**config.mk**
```make
export PLATFORM = ihp-sg13g2
export DESIGN_NAME = mem_port_arbiter_flat
export DESIGN_NICKNAME = d
export VERILOG_FILES = /design/src/rtl/mem_port_arbiter_pkg.sv /design/src/rtl/mem_port_arbiter_if.sv /design/src/rtl/mem_port_arbiter_mux2to1.sv /design/src/rtl/mem_port_arbiter.sv /design/src/flat_wrapper.sv
export SDC_FILE = /design/constraint.sdc
export NUM_CORES = 1
export LEC_CHECK = 0
export BUFFER_PORTS_ARGS = -buffer_cell sg13g2_buf_2
export CORE_MARGIN = 20
export CORE_UTILIZATION = 51
export DETAILED_ROUTE_END_ITERATION = 12
export GPL_TIMING_DRIVEN = 1
export PLACE_DENSITY_LB_ADDON = 0.2
export REMOVE_ABC_BUFFERS = 1
export SLEW_MARGIN = 15
export SYNTH_ARGS = -nofsm -noshare
export SYNTH_HDL_FRONTEND = slang
export SYNTH_SLANG_ARGS = --single-unit
```
**constraint.sdc**
```tcl
create_clock -name clk -period 1.9 [get_ports clk]
set_clock_uncertainty 0.2 [all_clocks]
set_input_delay 0.38 -clock clk [delete_from_list [all_inputs] [get_ports clk]]
set_output_delay 0.38 -clock clk [all_outputs]
set_load 0.05 [all_outputs]
```
**src/rtl/mem_port_arbiter_pkg.sv**
```systemverilog
// Shared types and helpers for the fetch / load-store memory port arbiter.
package mem_port_arbiter_pkg;

  typedef enum logic [1:0] {
    IDLE = 2'd0,
    REQ  = 2'd1,
    WAIT = 2'd2
  } state_t;

  localparam logic PORT_IF = 1'b0;
  localparam logic PORT_LS = 1'b1;

  // Round-robin pick: a lone requester wins, a tie goes to the port not served last.
  function automatic logic arb_grant(input logic [1:0] rv, input logic last);
    case (rv)
      2'b01:   return PORT_IF;
      2'b10:   return PORT_LS;
      default: return ~last;
    endcase
  endfunction

  function automatic logic [1:0] port_onehot(input logic p);
    return p ? 2'b10 : 2'b01;
  endfunction

endpackage

```
**src/rtl/mem_port_arbiter_if.sv**
```systemverilog
// Requester and memory-side signals of the shared memory port.
interface mem_port_arbiter_if #(
  parameter int unsigned AW = 32,
  parameter int unsigned DW = 32
);
  logic [1:0]    req_valid;
  logic [1:0]    req_ready;
  logic [AW-1:0] req_addr0;
  logic [AW-1:0] req_addr1;
  logic          req_we1;
  logic [DW-1:0] req_wdata1;
  logic [1:0]    rsp_valid;
  logic          rsp_err;
  logic [DW-1:0] rsp_rdata;
  logic          mem_sel;
  logic          mem_valid;
  logic          mem_ready;
  logic [AW-1:0] mem_addr;
  logic          mem_we;
  logic [DW-1:0] mem_wdata;
  logic          mem_rvalid;
  logic [DW-1:0] mem_rdata;

  // Arbiter view.
  modport slave (
    input  req_valid, req_addr0, req_addr1, req_we1, req_wdata1,
    input  mem_ready, mem_rvalid, mem_rdata,
    output req_ready, rsp_valid, rsp_err, rsp_rdata,
    output mem_sel, mem_valid, mem_addr, mem_we, mem_wdata
  );

  // Requesters plus memory view.
  modport master (
    output req_valid, req_addr0, req_addr1, req_we1, req_wdata1,
    output mem_ready, mem_rvalid, mem_rdata,
    input  req_ready, rsp_valid, rsp_err, rsp_rdata,
    input  mem_sel, mem_valid, mem_addr, mem_we, mem_wdata
  );
endinterface

```
**src/rtl/mem_port_arbiter_mux2to1.sv**
```systemverilog
// Plain N-bit 2:1 mux used for the memory address and write-data paths.
module mux2to1 #(
  parameter int unsigned N = 32
) (
  input  logic [N-1:0] in0,
  input  logic [N-1:0] in1,
  input  logic         sel,
  output logic [N-1:0] y
);
  assign y = sel ? in1 : in0;
endmodule

```
**src/rtl/mem_port_arbiter.sv**
```systemverilog
// Round-robin arbiter sharing one memory port between fetch (port 0) and load/store (port 1),
// locking each transaction until the memory responds or the watchdog aborts it.
module mem_port_arbiter
  import mem_port_arbiter_pkg::*;
#(
  parameter int unsigned AW      = 32,
  parameter int unsigned DW      = 32,
  parameter int unsigned TIMEOUT = 64
) (
  input logic                clk,
  input logic                reset_n,
  mem_port_arbiter_if.slave  bus
);

  localparam int unsigned CW = $clog2(TIMEOUT);

  state_t        state;
  logic          last;
  logic          sel_q;
  logic          we_q;
  logic [CW-1:0] wd_cnt;
  logic [AW-1:0] addr0_q;
  logic [AW-1:0] addr1_q;
  logic [DW-1:0] wdata1_q;

  logic pend, grant, in_req, in_wait, hit, tmo, done, load;

  assign pend    = |bus.req_valid;
  assign grant   = arb_grant(bus.req_valid, last);
  assign in_req  = (state == REQ);
  assign in_wait = (state == WAIT);
  assign hit     = in_wait & bus.mem_rvalid;
  assign tmo     = in_wait & ~bus.mem_rvalid & (wd_cnt == CW'(TIMEOUT - 1));
  assign done    = hit | tmo;
  assign load    = pend & ((state == IDLE) | done);

  // Request fields are captured at grant so the memory side stays stable through WAIT.
  always_ff @(posedge clk) begin
    if (!reset_n) begin
      state    <= IDLE;
      last     <= 1'b1;
      sel_q    <= PORT_IF;
      we_q     <= 1'b0;
      wd_cnt   <= '0;
      addr0_q  <= '0;
      addr1_q  <= '0;
      wdata1_q <= '0;
    end else begin
      if (load) begin
        sel_q    <= grant;
        last     <= grant;
        we_q     <= grant & bus.req_we1;
        addr0_q  <= bus.req_addr0;
        addr1_q  <= bus.req_addr1;
        wdata1_q <= bus.req_wdata1;
      end
      case (state)
        IDLE: if (pend) state <= REQ;
        REQ: begin
          if (bus.mem_ready) begin
            state  <= WAIT;
            wd_cnt <= '0;
          end
        end
        WAIT: begin
          if (done) state <= pend ? REQ : IDLE;
          else      wd_cnt <= wd_cnt + CW'(1);
        end
        default: state <= IDLE;
      endcase
    end
  end

  mux2to1 #(.N(AW)) u_addr_mux (
    .in0 (addr0_q),
    .in1 (addr1_q),
    .sel (sel_q),
    .y   (bus.mem_addr)
  );

  // Port 0 never writes, so its data leg is tied off.
  mux2to1 #(.N(DW)) u_wdata_mux (
    .in0 ('0),
    .in1 (wdata1_q),
    .sel (sel_q),
    .y   (bus.mem_wdata)
  );

  // Handshake strobes are suppressed while reset is asserted so a dropped transaction never responds.
  assign bus.mem_sel   = sel_q;
  assign bus.mem_we    = we_q;
  assign bus.mem_valid = reset_n & in_req;
  assign bus.req_ready = {2{reset_n & in_req & bus.mem_ready}} & port_onehot(sel_q);
  assign bus.rsp_valid = {2{reset_n & done}} & port_onehot(sel_q);
  assign bus.rsp_err   = reset_n & tmo;
  assign bus.rsp_rdata = hit ? bus.mem_rdata : '0;

endmodule
```
**src/flat_wrapper.sv**
```systemverilog
// flat-port wrapper written by rule: the top's interface ports become plain ports
module mem_port_arbiter_flat import mem_port_arbiter_pkg::*;
#(
  parameter int unsigned AW      = 32,
  parameter int unsigned DW      = 32,
  parameter int unsigned TIMEOUT = 64
)
  (clk, reset_n, bus_req_valid, bus_req_addr0, bus_req_addr1, bus_req_we1, bus_req_wdata1, bus_mem_ready, bus_mem_rvalid, bus_mem_rdata, bus_req_ready, bus_rsp_valid, bus_rsp_err, bus_rsp_rdata, bus_mem_sel, bus_mem_valid, bus_mem_addr, bus_mem_we, bus_mem_wdata);
  mem_port_arbiter_if #(.AW(AW), .DW(DW)) bus_i ();
  input logic clk;
  input logic reset_n;
  input wire logic [$bits(bus_i.req_valid)-1:0] bus_req_valid;
  input wire logic [$bits(bus_i.req_addr0)-1:0] bus_req_addr0;
  input wire logic [$bits(bus_i.req_addr1)-1:0] bus_req_addr1;
  input wire logic [$bits(bus_i.req_we1)-1:0] bus_req_we1;
  input wire logic [$bits(bus_i.req_wdata1)-1:0] bus_req_wdata1;
  input wire logic [$bits(bus_i.mem_ready)-1:0] bus_mem_ready;
  input wire logic [$bits(bus_i.mem_rvalid)-1:0] bus_mem_rvalid;
  input wire logic [$bits(bus_i.mem_rdata)-1:0] bus_mem_rdata;
  output wire logic [$bits(bus_i.req_ready)-1:0] bus_req_ready;
  output wire logic [$bits(bus_i.rsp_valid)-1:0] bus_rsp_valid;
  output wire logic [$bits(bus_i.rsp_err)-1:0] bus_rsp_err;
  output wire logic [$bits(bus_i.rsp_rdata)-1:0] bus_rsp_rdata;
  output wire logic [$bits(bus_i.mem_sel)-1:0] bus_mem_sel;
  output wire logic [$bits(bus_i.mem_valid)-1:0] bus_mem_valid;
  output wire logic [$bits(bus_i.mem_addr)-1:0] bus_mem_addr;
  output wire logic [$bits(bus_i.mem_we)-1:0] bus_mem_we;
  output wire logic [$bits(bus_i.mem_wdata)-1:0] bus_mem_wdata;
  assign bus_i.req_valid = bus_req_valid;
  assign bus_i.req_addr0 = bus_req_addr0;
  assign bus_i.req_addr1 = bus_req_addr1;
  assign bus_i.req_we1 = bus_req_we1;
  assign bus_i.req_wdata1 = bus_req_wdata1;
  assign bus_i.mem_ready = bus_mem_ready;
  assign bus_i.mem_rvalid = bus_mem_rvalid;
  assign bus_i.mem_rdata = bus_mem_rdata;
  assign bus_req_ready = bus_i.req_ready;
  assign bus_rsp_valid = bus_i.rsp_valid;
  assign bus_rsp_err = bus_i.rsp_err;
  assign bus_rsp_rdata = bus_i.rsp_rdata;
  assign bus_mem_sel = bus_i.mem_sel;
  assign bus_mem_valid = bus_i.mem_valid;
  assign bus_mem_addr = bus_i.mem_addr;
  assign bus_mem_we = bus_i.mem_we;
  assign bus_mem_wdata = bus_i.mem_wdata;
  mem_port_arbiter #(.AW(AW), .DW(DW), .TIMEOUT(TIMEOUT)) u_core (.clk(clk), .reset_n(reset_n), .bus(bus_i));
endmodule
```
## Yosys cells after proc, flatten, opt, wreduce, memory -nomap -nowiden

Index checks and enable logic that the tools add are counted.

- Add/subtract/negate cells: 1
- Magnitude comparators: 0
- Shift-type cells: 0
- Multiplexer cells: 13
- Bitwise logic cells: 15
- Reduce and logical (&&, ||, !) cells: 5
- Divide/modulo/power cells: 0
- Multipliers: 0
- Eq/ne operators: 9

Operator list:

| cell | count |
|---|---|
| $mux W32 | 3 |
| $mux W6 | 2 |
| $pmux W6 S2 | 1 |
| $and A1 B1 Y1 | 9 |
| $mux W2 | 4 |
| $add A6 B1 Y6 const B | 1 |
| $eq A6 B6 Y1 const B | 1 |
| $ne A2 B2 Y1 const B | 3 |
| $pmux W2 S3 | 1 |
| $reduce_and A3 Y1 | 2 |
| $and A2 B2 Y2 | 2 |
| $eq A2 B1 Y1 const B | 2 |
| $eq A2 B2 Y1 const B | 2 |
| $logic_not A2 Y1 | 1 |
| $ne A2 B1 Y1 const B | 1 |
| $not A1 Y1 | 2 |
| $or A1 B1 Y1 | 2 |
| $pmux W1 S2 | 1 |
| $reduce_bool A2 Y1 | 1 |
| $reduce_or A2 Y1 | 1 |
| $mux W1 | 1 |

- ROM bits: 0
- Input port bits: 135
- Logic and storage cells: 51
- Bits in writable memories: 0
- Memories kept: 0
- Latch bits: 0
- Register bits: 107

## Longest topological paths before layout

Gate-level depths: netlist (run 1).

- Word-level depth: 6
- Mapped depth: 9
- Depth with buffers taken out: 5

## By module

A second synthesis (run 1) with hierarchy kept.

- Cell total of the unflattened synthesis: 623
- Area total of the unflattened synthesis: 12112.9 um2

Modules (own cells, without submodules):

| module | cells an instance | times used | area an instance (um2) |
|---|---|---|---|
| mem_port_arbiter | 551 | 1 | 10581.5 |
| mux2to1 | 36 | 2 | 765.7 |

## Worst setup path before layout (run 1)

Ideal clock, no wire load.

- Path type: register -> output
- From: register u_core.sel_q (netlist: u_core.bus.mem_sel)
- To: output port bus_rsp_valid[1]
- Slack: 0.105 ns
- Stages on the path, launching flop included: 5
- Required time: 1.320 ns
- Arrival time: 1.215 ns
- Cell sequence: dfrbpq_1 buf_1 buf_1 inv_1 nor3_1

- Word-level cells in the longest chain between the ends: 2

Ends and longest elaborated chain:

| element | line | text |
|---|---|---|
| start: declaration | mem_port_arbiter.sv:19 | `logic sel_q;` |
| start signal: assignment | mem_port_arbiter.sv:50 | `sel_q <= grant;` |
| $mux W2 | mem_port_arbiter_pkg.sv:23 | `return p ? 2'b10 : 2'b01;` |
| $and A2 B2 Y2 | mem_port_arbiter.sv:94 | `assign bus.rsp_valid = {2{reset_n & done}} & port_onehot(sel_q);` |
| end: declaration | flat_wrapper.sv:21 | `output wire logic [$bits(bus_i.rsp_valid)-1:0] bus_rsp_valid;` |

Every way passes these cells.

## Worst setup path after layout (run 1)

- From: register u_core.wd_cnt[0]
- To: output port bus_rsp_valid[1]

- Word-level cells in the longest chain between the ends: 5

Ends and longest elaborated chain:

| element | line | text |
|---|---|---|
| start: declaration | mem_port_arbiter.sv:21 | `logic [CW-1:0] wd_cnt;` |
| start signal: assignment | mem_port_arbiter.sv:67 | `else wd_cnt <= wd_cnt + CW'(1);` |
| $eq A6 B6 Y1 | mem_port_arbiter.sv:33 | `assign tmo = in_wait & ~bus.mem_rvalid & (wd_cnt == CW'(TIMEOUT - 1));` |
| $and A1 B1 Y1 | mem_port_arbiter.sv:33 |  |
| $or A1 B1 Y1 | mem_port_arbiter.sv:34 | `assign done = hit \| tmo;` |
| $and A1 B1 Y1 | mem_port_arbiter.sv:94 |  |
| $and A2 B2 Y2 | mem_port_arbiter.sv:94 |  |

Every way passes these cells.

==> results of run 1 <==
## stage by stage
step           cells  setup TNS, ns  worst slack (ns)  power (W)
6_report        1007              0           0.09783   0.006025
5_1_grt         1007              0           0.01136   0.006222
4_1_cts         1007              0           0.03322   0.006063
3_5_place_dp     985              0           0.08041   0.004138
3_3_place_gp     985              0            0.1715   0.004106
2_1_floorplan    663        -432.90            -4.293   0.004178
## report_power, final
group | switching [W] | internal [W]
Sequential | 0.0000551 | 0.00325
Clock | 0.000642 | 0.00127
Combinational | 0.000454 | 0.000361
## sequential cells by signal (all words and copies together), names as in the netlist
name,cells
u_core.last,1
u_core.bus.mem_we,1
u_core.addr1_q,32
u_core.wdata1_q,32
u_core.bus.mem_sel,1
u_core.addr0_q,32
u_core.state,2
u_core.wd_cnt,6
## cells in the final DEF (no fill, tap or decap)
| master | netlist | layout |
|---|---|---|
| a21oi_2 | 1 | 1 |
| inv_1 | 8 | 13 |
| a21oi_1 | 105 | 105 |
| buf_4 | 1 | 1 |
| dfrbpq_2 | 0 | 1 |
| and2_1 | 71 | 71 |
| mux2_1 | 33 | 33 |
| nand2_1 | 101 | 100 |
| nand3_1 | 3 | 3 |
| and3_1 | 1 | 1 |
| buf_8 | 13 | 2 |
| nand2b_1 | 99 | 99 |
| buf_1 | 25 | 73 |
| nand3b_1 | 1 | 1 |
| or4_1 | 1 | 1 |
| a221oi_1 | 1 | 1 |
| and4_2 | 0 | 1 |
| dfrbpq_1 | 107 | 106 |
| tiehi | 1 | 107 |
| nor2_1 | 5 | 5 |
| nor2b_1 | 4 | 4 |
| nand2_2 | 1 | 2 |
| buf_16 | 5 | 16 |
| nand4_1 | 2 | 2 |
| o21ai_1 | 5 | 5 |
| a22oi_1 | 2 | 2 |
| buf_2 | 4 | 247 |
| nor3_1 | 4 | 4 |
## worst register-to-register path: stages (launching register included)
cell and delay [ns]:
dfrbpq_1 0.24, and4_2 0.25, nand2_2 0.08, a221oi_1 0.22, buf_2 0.17, buf_1 0.15, buf_1 0.18, nand2_1 0.09
a21oi_1 0.08
## layer usage
metal	track usage	up-vias	wire length, µm
Metal1	-	2748	-
Metal2	0.2685	2266	14330
Metal3	0.1376	74	9501
Metal4	0	0	422
Metal5	0	-	0
## worst max path at each step
| stage | to | slack, ns | start |
|---|---|---|---|
| global route | bus_rsp_rdata[15] | 0.01 | u_core.state[1] |
| CTS | bus_rsp_err | 0.03 | u_core.state[1] |
| detailed placement | u_core.addr0_q[21] | 0.08 | u_core.wd_cnt[0] |
| global placement | u_core.addr0_q[0] | 0.17 | u_core.wd_cnt[0] |
| finish | bus_rsp_valid[1] | 0.1 | u_core.wd_cnt[0] |
| floorplan | u_core.addr0_q[0] | -4.29 | u_core.wd_cnt[0] |
## logic make-up (layout without fill, tap and decap cells)
logic type / Yosys count / in the layout / synth area share
AND/OR/NAND/NOR: 294 / 294 / 0.2448
flip-flops: 107 / 107 / 0.5137
other: 1 / 107 / 0.0007112
multiplexers: 33 / 33 / 0.05868
AO/OA/AOI/OAI: 114 / 114 / 0.1028
buffers and inverters: 56 / 352 / 0.07930
## repair_timing
item | CTS | global route
hold buffers | 0 | 0
setup endpoints to repair | 1 | 16
resized for setup | 1 | 6
setup buffers | 0 | 0
## layout make-up
cell class	count	area, µm²
inverters	8	43.55
multi-input cells	441	4151
flip-flops and latches	107	5244
clock buffers	17	749.3
repair buffers	322	2809
tie cells	107	776.6
clock inverters	5	27.22
fillers	906	5403
==> results by group, run 1 <==
Setup path
  – CP Depth: 4
  – R2R cell count: 8
  – CP bufs+invs: 1
  – CP Data Arrival Time: 1.22 ns
  – Reg2reg end: u_core.addr1_q[2]
  – Worst path required time: between 1 and 1.5 ns
  – Largest stage delay, worst path: around 0.25 ns
  – Critical path cell sequence: and4_2, a21oi_1, nor3_1, buf_2
  – Reg-to-Reg Start: u_core.wd_cnt[0]
  – Setup crit end kind: output pin
  – CP Class: register to output pin
  – Reg-to-reg setup timing slack: 0.12 ns
  – Worst-path fanout max: 6
  – CP max-delay cell: and4_2
  – Startpoint types: register
  – CP top delay family: simple AND/OR/NAND/NOR gates

Synth
  – Cell taking the most area after synthesis: dfrbpq_1
  – Avg Cell Area, Syn: around 17 µm²
  – Most frequent cells after synthesis: dfrbpq_1, a21oi_1, nand2_1
  – Area contributors post-synth: dfrbpq_1, a21oi_1, nand2b_1, nand2_1, and2_1
  – Cell variety after synth: 27
  – Part of the Yosys area used for sequential elements: 0.5137
  – Synth Register Bits: 107
  – Mapped Area: roughly 10,000 µm²
  – YS warnings: 1
  – Cells after Synth: a little over 600
  – Top FF cell, synth: dfrbpq_1
  – Most numerous cell in the Yosys netlist: dfrbpq_1
  – Share of the synthesized area in the top cell type: 0.5137

Placed design
  – Port-buffer cells: 238
  – Final GP Congestion: roughly 0.59
  – Post-DP HPWL: ~20 mm
  – Dpl cell area: roughly 13,000 µm²

Power
  – Max IR drop VDD: approximately 12,000 µV
  – PwrDens: around 440 nW/µm²
  – Leakage Power: around 430 nW

Floorplanning
  – Placement row count: 36
  – Die area: ~33,000 µm²
  – Ports: around 240
  – N_taps: 0
  – Die boundary height: approximately 180 µm
  – Core area: about 19,000 µm²
  – Die Width: ~180 µm
  – Initial Util: 0.5314

STA
  – FMAX: approximately 550 MHz
  – Slew HR: 0.9126
  – Final Hold Viols: 0
  – Max-fanout violation count: 1
  – Period utilization: 0.9485
  – Least-Margin Pin Slew: about 0.22 ns
  – Tmin final: about 1.8 ns
  – Endpoints failing setup: 0
  – Final slew viol count: 0
  – RSZ-0062 raised after global routing: false
  – Final hold slack: about 0.053 ns

GRT
  – Grt ovf: 0
  – Number of global-route vias before repair: around 5,200
  – Largest net degree at the start of global routing: 17
  – Global-route wire length before repair: around 37 mm
  – Initial antenna violation count: 0
  – Overall routing resource usage: 0.09757

Clock network
  – CTS buffer count: 17
  – TritonCTS clock tree: built
  – H-tree Lvls: 4
  – Max clock buf depth: 2
  – Clk sink count: 107
  – Root Buffer Master: buf_8
  – Clock latency on the worst-skew pair: around 0.29 ns
  – CTS clk-pin slew, worst paths: ~0.03 ns

Drt
  – Total number of vias: ~5,000
  – First-pass DRT Iterations: 4
  – First DRT Iteration DRCs: 230
  – Wire length after detailed routing: between 20 and 25 mm
  – Wire per inst: around 24 µm
  – Vias per cell: a little over 5
  – ANT nets after route: 0
  – Remaining DRCs: 0

Final layout
  – Synth-to-Final Area Change: 35.24%
  – Nets: approximately 1,100
  – Design area: roughly 14,000 µm²
  – Layout cell share with drive strength beyond 1: 0.2691
  – Ant. Diodes: 0
  – Fin util: 0.7186

Job
  – Maxcap violations: 0

Min path
  – Hold crit path type: input port to register
  – Min-delay src: bus_req_addr0[1]
  – End of the worst hold path: u_core.addr0_q[1]
  – Hold Path Cell Cnt: 3

Run status
  – Status: finished, violations left
  – Violated checks: fanout limit
Note: power is estimated with default switching activity, not from simulation.
==> run 2: changes to the inputs <==
--- a/config.mk
+++ b/config.mk
@@ -5,9 +5,9 @@
 export SDC_FILE = /design/constraint.sdc
 export NUM_CORES = 1
 export LEC_CHECK = 0
+export ABC_AREA = 1
 export BUFFER_PORTS_ARGS = -buffer_cell sg13g2_buf_2
-export CORE_MARGIN = 20
-export CORE_UTILIZATION = 51
+export CORE_UTILIZATION = 52
 export DETAILED_ROUTE_END_ITERATION = 12
 export GPL_TIMING_DRIVEN = 1
 export PLACE_DENSITY_LB_ADDON = 0.2
==> run 2 against run 1 <==
The flow still finishes with violations (fanout limit). Wire length up 10%. Clock-buffer cell count unchanged. Die area increased by 2.2%. Global-route usage is 0.83 points higher. Cell count increased by 27%. Hold slack improved by 0.041 ns. Maximum frequency is 2.7% lower. Utilization increased by 1.4 points. Critical path type unchanged. Largest cell class unchanged.
==> results by group, run 2 <==
Run status
  – Status: finished, violations left
  – Violated checks: fanout limit

Drt
  – Wire per inst: 20.91 µm
  – ANT nets after route: 0
  – Remaining DRCs: 0
  – First DRT Iteration DRCs: between 200 and 300
  – First-pass DRT Iterations: 5
  – Wire length after detailed routing: ~27 mm
  – Vias per cell: ~5.0
  – Total number of vias: ~6,300

GRT
  – Largest net degree at the start of global routing: 17
  – Number of global-route vias before repair: ~6,400
  – Global-route wire length before repair: 41.39 mm
  – Overall routing resource usage: 0.1059
  – Initial antenna violation count: 0
  – Grt ovf: 0

STA
  – Slew HR: 0.9112
  – Period utilization: 0.9753
  – Endpoints failing setup: 0
  – Final slew viol count: 0
  – RSZ-0062 raised after global routing: true
  – Final hold slack: around 0.094 ns
  – FMAX: 539.6 MHz
  – Final Hold Viols: 0
  – Tmin final: 1.853 ns
  – Max-fanout violation count: 1
  – Least-Margin Pin Slew: roughly 0.22 ns

Placed design
  – Post-DP HPWL: roughly 22 mm
  – Port-buffer cells: between 200 and 250
  – Final GP Congestion: approximately 0.55

Final layout
  – Top flop regs: u_core.addr0_q: 32 flops, u_core.addr1_q: 32 flops, u_core.wdata1_q: 32 flops
  – Fin util: 0.7328
  – Commonest non-fill, non-tap cell in the layout: buf_2
  – Commonest cells after routing, fill and taps aside: buf_2, nor2_1, inv_1
  – Synth-to-Final Area Change: 35.88%
  – Nets: 1,411
  – Layout cell share with drive strength beyond 1: 0.2275
  – Ant. Diodes: 0

Clock network
  – Clk sink count: ~110
  – Root Buffer Master: buf_8
  – Hold_buf cts: 0
  – H-tree Lvls: 4
  – Clock latency on the worst-skew pair: around 0.3 ns
  – CTS buffer count: 17
  – Max clock buf depth: 2
  – TritonCTS clock tree: built
  – CTS clk-pin slew, worst paths: around 0.03 ns

Floorplanning
  – Initial Util: 0.5393
  – Core area: 21,240 µm²
  – Die Width: ~180 µm
  – Die boundary height: ~180 µm
  – Placement row count: 38
  – Ports: ~240
  – Die area: between 30,000 and 40,000 µm²
  – N_taps: 0

Synth
  – Part of the Yosys area used for sequential elements: 0.4577
  – Top FF cell, synth: dfrbpq_1
  – Area contributors post-synth: dfrbpq_1, nor2_1, nand4_1, nand2_1, inv_1
  – Cell variety after synth: 23
  – Avg Cell Area, Syn: 13.35 µm²
  – Synth Register Bits: roughly 110
  – Mapped Area: 11,450 µm²
  – YS warnings: 1
  – Most numerous cell in the Yosys netlist: nor2_1
  – Cell taking the most area after synthesis: dfrbpq_1
  – Most frequent cells after synthesis: nor2_1, nand2_1, inv_1
  – Share of the synthesized area in the top cell type: 0.4577
  – Cells after Synth: 858

Setup path
  – CP top delay family: simple AND/OR/NAND/NOR gates
  – Critical path cell sequence: inv_1, nand2_2, nor2_2, nand3_1, a21o_1, nor2_2, buf_8
  – CP bufs+invs: 2
  – Worst path most repeated cell: nor2_2
  – Worst-path fanout max: 6
  – Startpoint types: register
  – Worst path required time: 1.32 ns
  – CP Data Arrival Time: 1.27 ns
  – CP max-delay cell: dfrbpq_1
  – Reg-to-Reg Start: u_core.wd_cnt[0]
  – Worst setup startpoint: u_core.state[0]
  – Largest stage delay, worst path: ~0.22 ns
  – Setup crit end kind: output pin
  – CP Class: register to output pin

Power
  – Gate power share: 0.248
  – P_int: ~0.0056 W
  – NetSw: just under 0.002 W
  – Leakage Power: approximately 440 nW
  – Switching Fraction: 0.2577
  – Reg power frac: 0.497
  – PwrDens: between 400 and 500 nW/µm²
  – Max IR drop VDD: between 10,000 and 15,000 µV
  – Design Power: 0.007484 W
  – Clock power share: 0.255

Min path
  – Min-delay src: u_core.wd_cnt[3]
  – Hold crit path type: register to register

Job
  – Maxcap violations: 0
==> run 2: power by group through the flow <==
stage                     clock network [W]  logic [W]  registers [W]
final                               0.00191    0.00185        0.00372
after global routing                0.00201    0.00205        0.00375
after CTS                           0.00193    0.00184        0.00372
after detailed placement                  0    0.00182        0.00375
after global placement                    0    0.00179        0.00373
after floorplan                           0    0.00122        0.00373
==> run 2: worst min-delay path, stage by stage (launching register included) <==
cell      delay (ns)
dfrbpq_1        0.18
a21oi_1         0.05
nor2_1          0.04
==> run 2: worst paths after layout <==
path | to | cells after the start | slack, ns
hold / removal | u_core.wd_cnt[3] | 2 | 0.09
setup / recovery | bus_rsp_valid[0] | 7 | 0.05
setup reg to reg | u_core.addr0_q[18] | 12 | 0.19
hold reg to reg | u_core.wd_cnt[3] | 2 | 0.09
==> run 2: what timing repair did <==
item	CTS	global route
endpoints found under the hold margin	0	0
pin swaps	1	6
gates resized for setup	9	16
setup buffers	1	8
endpoints found under the setup margin	6	119
==> run 2: through the flow <==
stage	cell area [µm²]	std cells	worst slack (ns)	setup TNS [ns]
after floorplan	11560	894	-2.434	-261.13
after global placement	14620	1247	0.1908	0
after detailed placement	14620	1248	0.1281	0
after CTS	15450	1271	0.005975	0
after global routing	15560	1279	-0.05409	-0.09994
final	15560	1279	0.04689	0
==> run 2: area by class of cell <==
cell class	instances	area, µm²
fillers	1062	5674
flip-flops and latches	107	5244
multi-input cells	541	4790
repair buffers	363	3211
tie cells	107	776.6
inverters	139	763.9
clock buffers	17	749.3
clock inverters	5	27.22
==> run 2: layer usage <==
layer | vias up | wire, µm | track usage
Metal4 | 0 | 689 | 0
Metal2 | 2731 | 13990 | 0.2674
Metal5 | - | 0 | 0
Metal1 | 3490 | - | -
Metal3 | 117 | 12060 | 0.1670
==> run 2: logic make-up after synthesis <==
kind of cell | share of synthesized area
AOI/OAI and AO/OA | 0.01695
buffers and inverters | 0.1244
DFF | 0.4577
muxes | 0.05070
other | 0.0006337
and+or+nand+nor | 0.3497
==> run 3: changes to the inputs <==
--- a/config.mk
+++ b/config.mk
@@ -7,7 +7,8 @@
 export LEC_CHECK = 0
 export ABC_AREA = 1
 export BUFFER_PORTS_ARGS = -buffer_cell sg13g2_buf_2
-export CORE_UTILIZATION = 52
+export CORE_ASPECT_RATIO = 1.75
+export CORE_UTILIZATION = 47
 export DETAILED_ROUTE_END_ITERATION = 12
 export GPL_TIMING_DRIVEN = 1
 export PLACE_DENSITY_LB_ADDON = 0.2
==> constraint.sdc (replaced) <==
create_clock -name clk -period 1.56 [get_ports clk]
set_clock_uncertainty 0.2 [all_clocks]
set_input_delay 0.312 -clock clk [delete_from_list [all_inputs] [get_ports clk]]
set_output_delay 0.312 -clock clk [all_outputs]
set_load 0.05 [all_outputs]
==> run 3 against run 2 <==
The flow finishes with violations (fanout limit, setup timing). Combinational power rose by 52%. Clock-buffer cell count did not move. Cell area increased by 15%. Hold slack got worse by 0.042 ns. Wire length increased by 17%. First-iteration DRC count increased by 75%. Sequential power up 22%. Sequential share of layout area shrank 4.4 points. Global-route usage increased by 0.26 points. Total power up 30%. Clock power grew 24%. Critical path depth rose by 1. Largest cell class is now buffers. Largest power group unchanged.
==> results by group, run 3 (synthesized netlist as in run 2, its figures left out) <==
Run status
  – Status: finished, violations left
  – Violated checks: fanout limit, setup timing

Power
  – PwrDens: ~540 nW/µm²
  – Reg power frac: 0.468
  – P_int: 0.007228 W
  – NetSw: around 0.0025 W
  – Switching Fraction: 0.2567
  – Clock power share: 0.242
  – Leakage Power: 547.6 nW
  – Max IR drop VDD: between 8000 and 9000 µV
  – Gate power share: 0.290

Setup path
  – Startpoint types: register
  – CP top delay family: simple AND/OR/NAND/NOR gates
  – CP Capture Point: bus_rsp_valid[0]
  – CP Depth: 8
  – CP bufs+invs: 2
  – Reg-to-Reg Start: u_core.wd_cnt[0]
  – Reg2reg end: u_core.addr1_q[6]
  – Worst-path fanout max: 2
  – Critical path cell sequence: nand2_2, nor3_2, nand2_1, inv_1, nand3_1, a21o_1, nor2_2, buf_8
  – R2R cell count: 11
  – Setup crit end kind: output pin
  – Largest stage delay, worst path: 0.19 ns
  – Worst setup startpoint: u_core.wd_cnt[0]
  – CP max-delay cell: dfrbpq_2
  – CP Data Arrival Time: about 1.2 ns
  – Worst path required time: about 1.1 ns
  – CP Class: register to output pin
  – Reg-to-reg setup timing slack: approximately 0.010 ns

Placed design
  – Post-DP HPWL: ~22 mm
  – Pre-CTS setup slack: 0.02936 ns
  – Dpl cell area: 15,050 µm²
  – Final GP Congestion: roughly 0.6
  – Port-buffer cells: between 200 and 250

Drt
  – ANT nets after route: 0
  – Metal2 Wirelength: roughly 17 mm
  – Total number of vias: between 6,000 and 7,000
  – First-pass DRT Iterations: 6
  – Vias per cell: between 5 and 6
  – Wire length after detailed routing: 31.32 mm
  – First DRT Iteration DRCs: ~460
  – Metal4 WL: roughly 1.1 mm
  – WL Metal3: 12.93 mm
  – Remaining DRCs: 0
  – Wire per inst: between 20 and 25 µm

STA
  – Final Hold Viols: 0
  – Period utilization: 1.109
  – FMAX: just under 600 MHz
  – RSZ-0062 raised after global routing: true
  – Final slew viol count: 0
  – Slew HR: 0.9100
  – Tmin final: ~1.7 ns
  – Setup ws final: -0.1706 ns
  – Max-fanout violation count: 1
  – Endpoints failing setup: 33
  – Least-Margin Pin Slew: about 0.23 ns

Floorplanning
  – Initial Util: 0.4771
  – Die boundary height: roughly 240 µm
  – Core area: approximately 24,000 µm²
  – Placement row count: 54
  – N_taps: 0
  – Die Width: about 150 µm
  – Die area: 36,950 µm²
  – Ports: around 240

Clock network
  – Clk sink count: 107
  – TritonCTS clock tree: built
  – Clock latency on the worst-skew pair: 0.30 ns
  – H-tree Lvls: 4
  – Hold_buf cts: 0
  – Root Buffer Master: buf_8
  – CTS clk-pin slew, worst paths: about 0.03 ns
  – CTS buffer count: 17
  – Max clock buf depth: 2

Final layout
  – Layout cell share with drive strength beyond 1: 0.3162
  – Area of the multi-input gates: just under 5000 µm²
  – Design area: 17,950 µm²
  – Synth-to-Final Area Change: 56.70%
  – FF+latch area: 5253 µm²
  – Top flop regs: u_core.addr0_q: 32 flops, u_core.addr1_q: 32 flops, u_core.wdata1_q: 32 flops
  – Ant. Diodes: 0
  – Fill cells: around 1,100
  – Nets: approximately 1,400
  – Commonest non-fill, non-tap cell in the layout: nor2_1
  – Commonest cells after routing, fill and taps aside: nor2_1, buf_2, nand2_1

GRT
  – Overall routing resource usage: 0.1085
  – Global-route wire length before repair: ~45 mm
  – Number of global-route vias before repair: roughly 6,700
  – Initial antenna violation count: 0
  – Grt ovf: 0
  – Largest net degree at the start of global routing: 17

Job
  – Maxcap violations: 0

Min path
  – Hold crit path type: input port to register
## run 3: changes by cell type in the layout (fill, tap and decap cells not counted), sizes merged
cell	delta
buf	+27
## run 3: metal layers
metal,up-vias,track usage,share of wire
Metal3,169,0.1583,0.41
Metal2,2967,0.2908,0.55
Metal4,2,0.001363,0.037
Metal1,3542,-,-
Metal5,-,0,0.00026
## run 3: worst min path at each step
stage / startpoint / to / slack (ns) / cells past startpoint
floorplan: u_core.wd_cnt[2] / u_core.wd_cnt[2] / 0.07 / 2
global placement: u_core.wd_cnt[3] / u_core.wd_cnt[3] / 0.08 / 2
detailed placement: u_core.wd_cnt[3] / u_core.wd_cnt[3] / 0.08 / 2
CTS: bus_mem_ready / u_core.state[0] / 0.04 / 3
global route: bus_mem_ready / u_core.state[0] / 0.05 / 3
finish: bus_mem_ready / u_core.state[0] / 0.05 / 3
## run 3: through the flow
step,hold WS (ns),power [W],TNS (ns),cells,utilization
after CTS,0.03606,0.009508,-0.9005,1297,0.7150
after global routing,0.04851,0.01013,-12.36,1306,0.7476
after detailed placement,0.08336,0.006920,0,1265,0.6271
after floorplan,0.06516,0.006032,-314.91,894,-
after global placement,0.07974,0.006880,0,1264,0.6268
final,0.05193,0.009726,-1.524,1306,0.7476
## run 3: what timing repair did
item                                   CTS  global route
setup endpoints to repair              101           187
setup buffers                           10            14
pin swaps                                3             7
endpoints found under the hold margin    0             0
gates resized for setup                214           108
## run 3: worst register-to-register path: cells and delay by family (launching register included)
family / cells / stage delay [ns]
buffers and inverters: 4 / 0.37
DFF: 1 / 0.19
and+or+nand+nor: 7 / 0.66
## run 3: final cells by class
class                           instances  area share
Clock inverter                          5    0.001517
Multi-Input combinational cell        541      0.2770
Clock buffer                           17     0.04176
Timing Repair Buffer                  390      0.2990
Tie cell                              107     0.04327
Inverter                              139     0.04479
Sequential cell                       107      0.2927
## run 3: power by group through the flow
stage | logic (W) | registers [W] | clock network, W
2_1_floorplan | 0.00149 | 0.00454 | 0
3_3_place_gp | 0.00233 | 0.00455 | 0
3_5_place_dp | 0.00235 | 0.00457 | 0
4_1_cts | 0.00257 | 0.00454 | 0.00239
5_1_grt | 0.00305 | 0.00458 | 0.00249
6_report | 0.00282 | 0.00455 | 0.00236
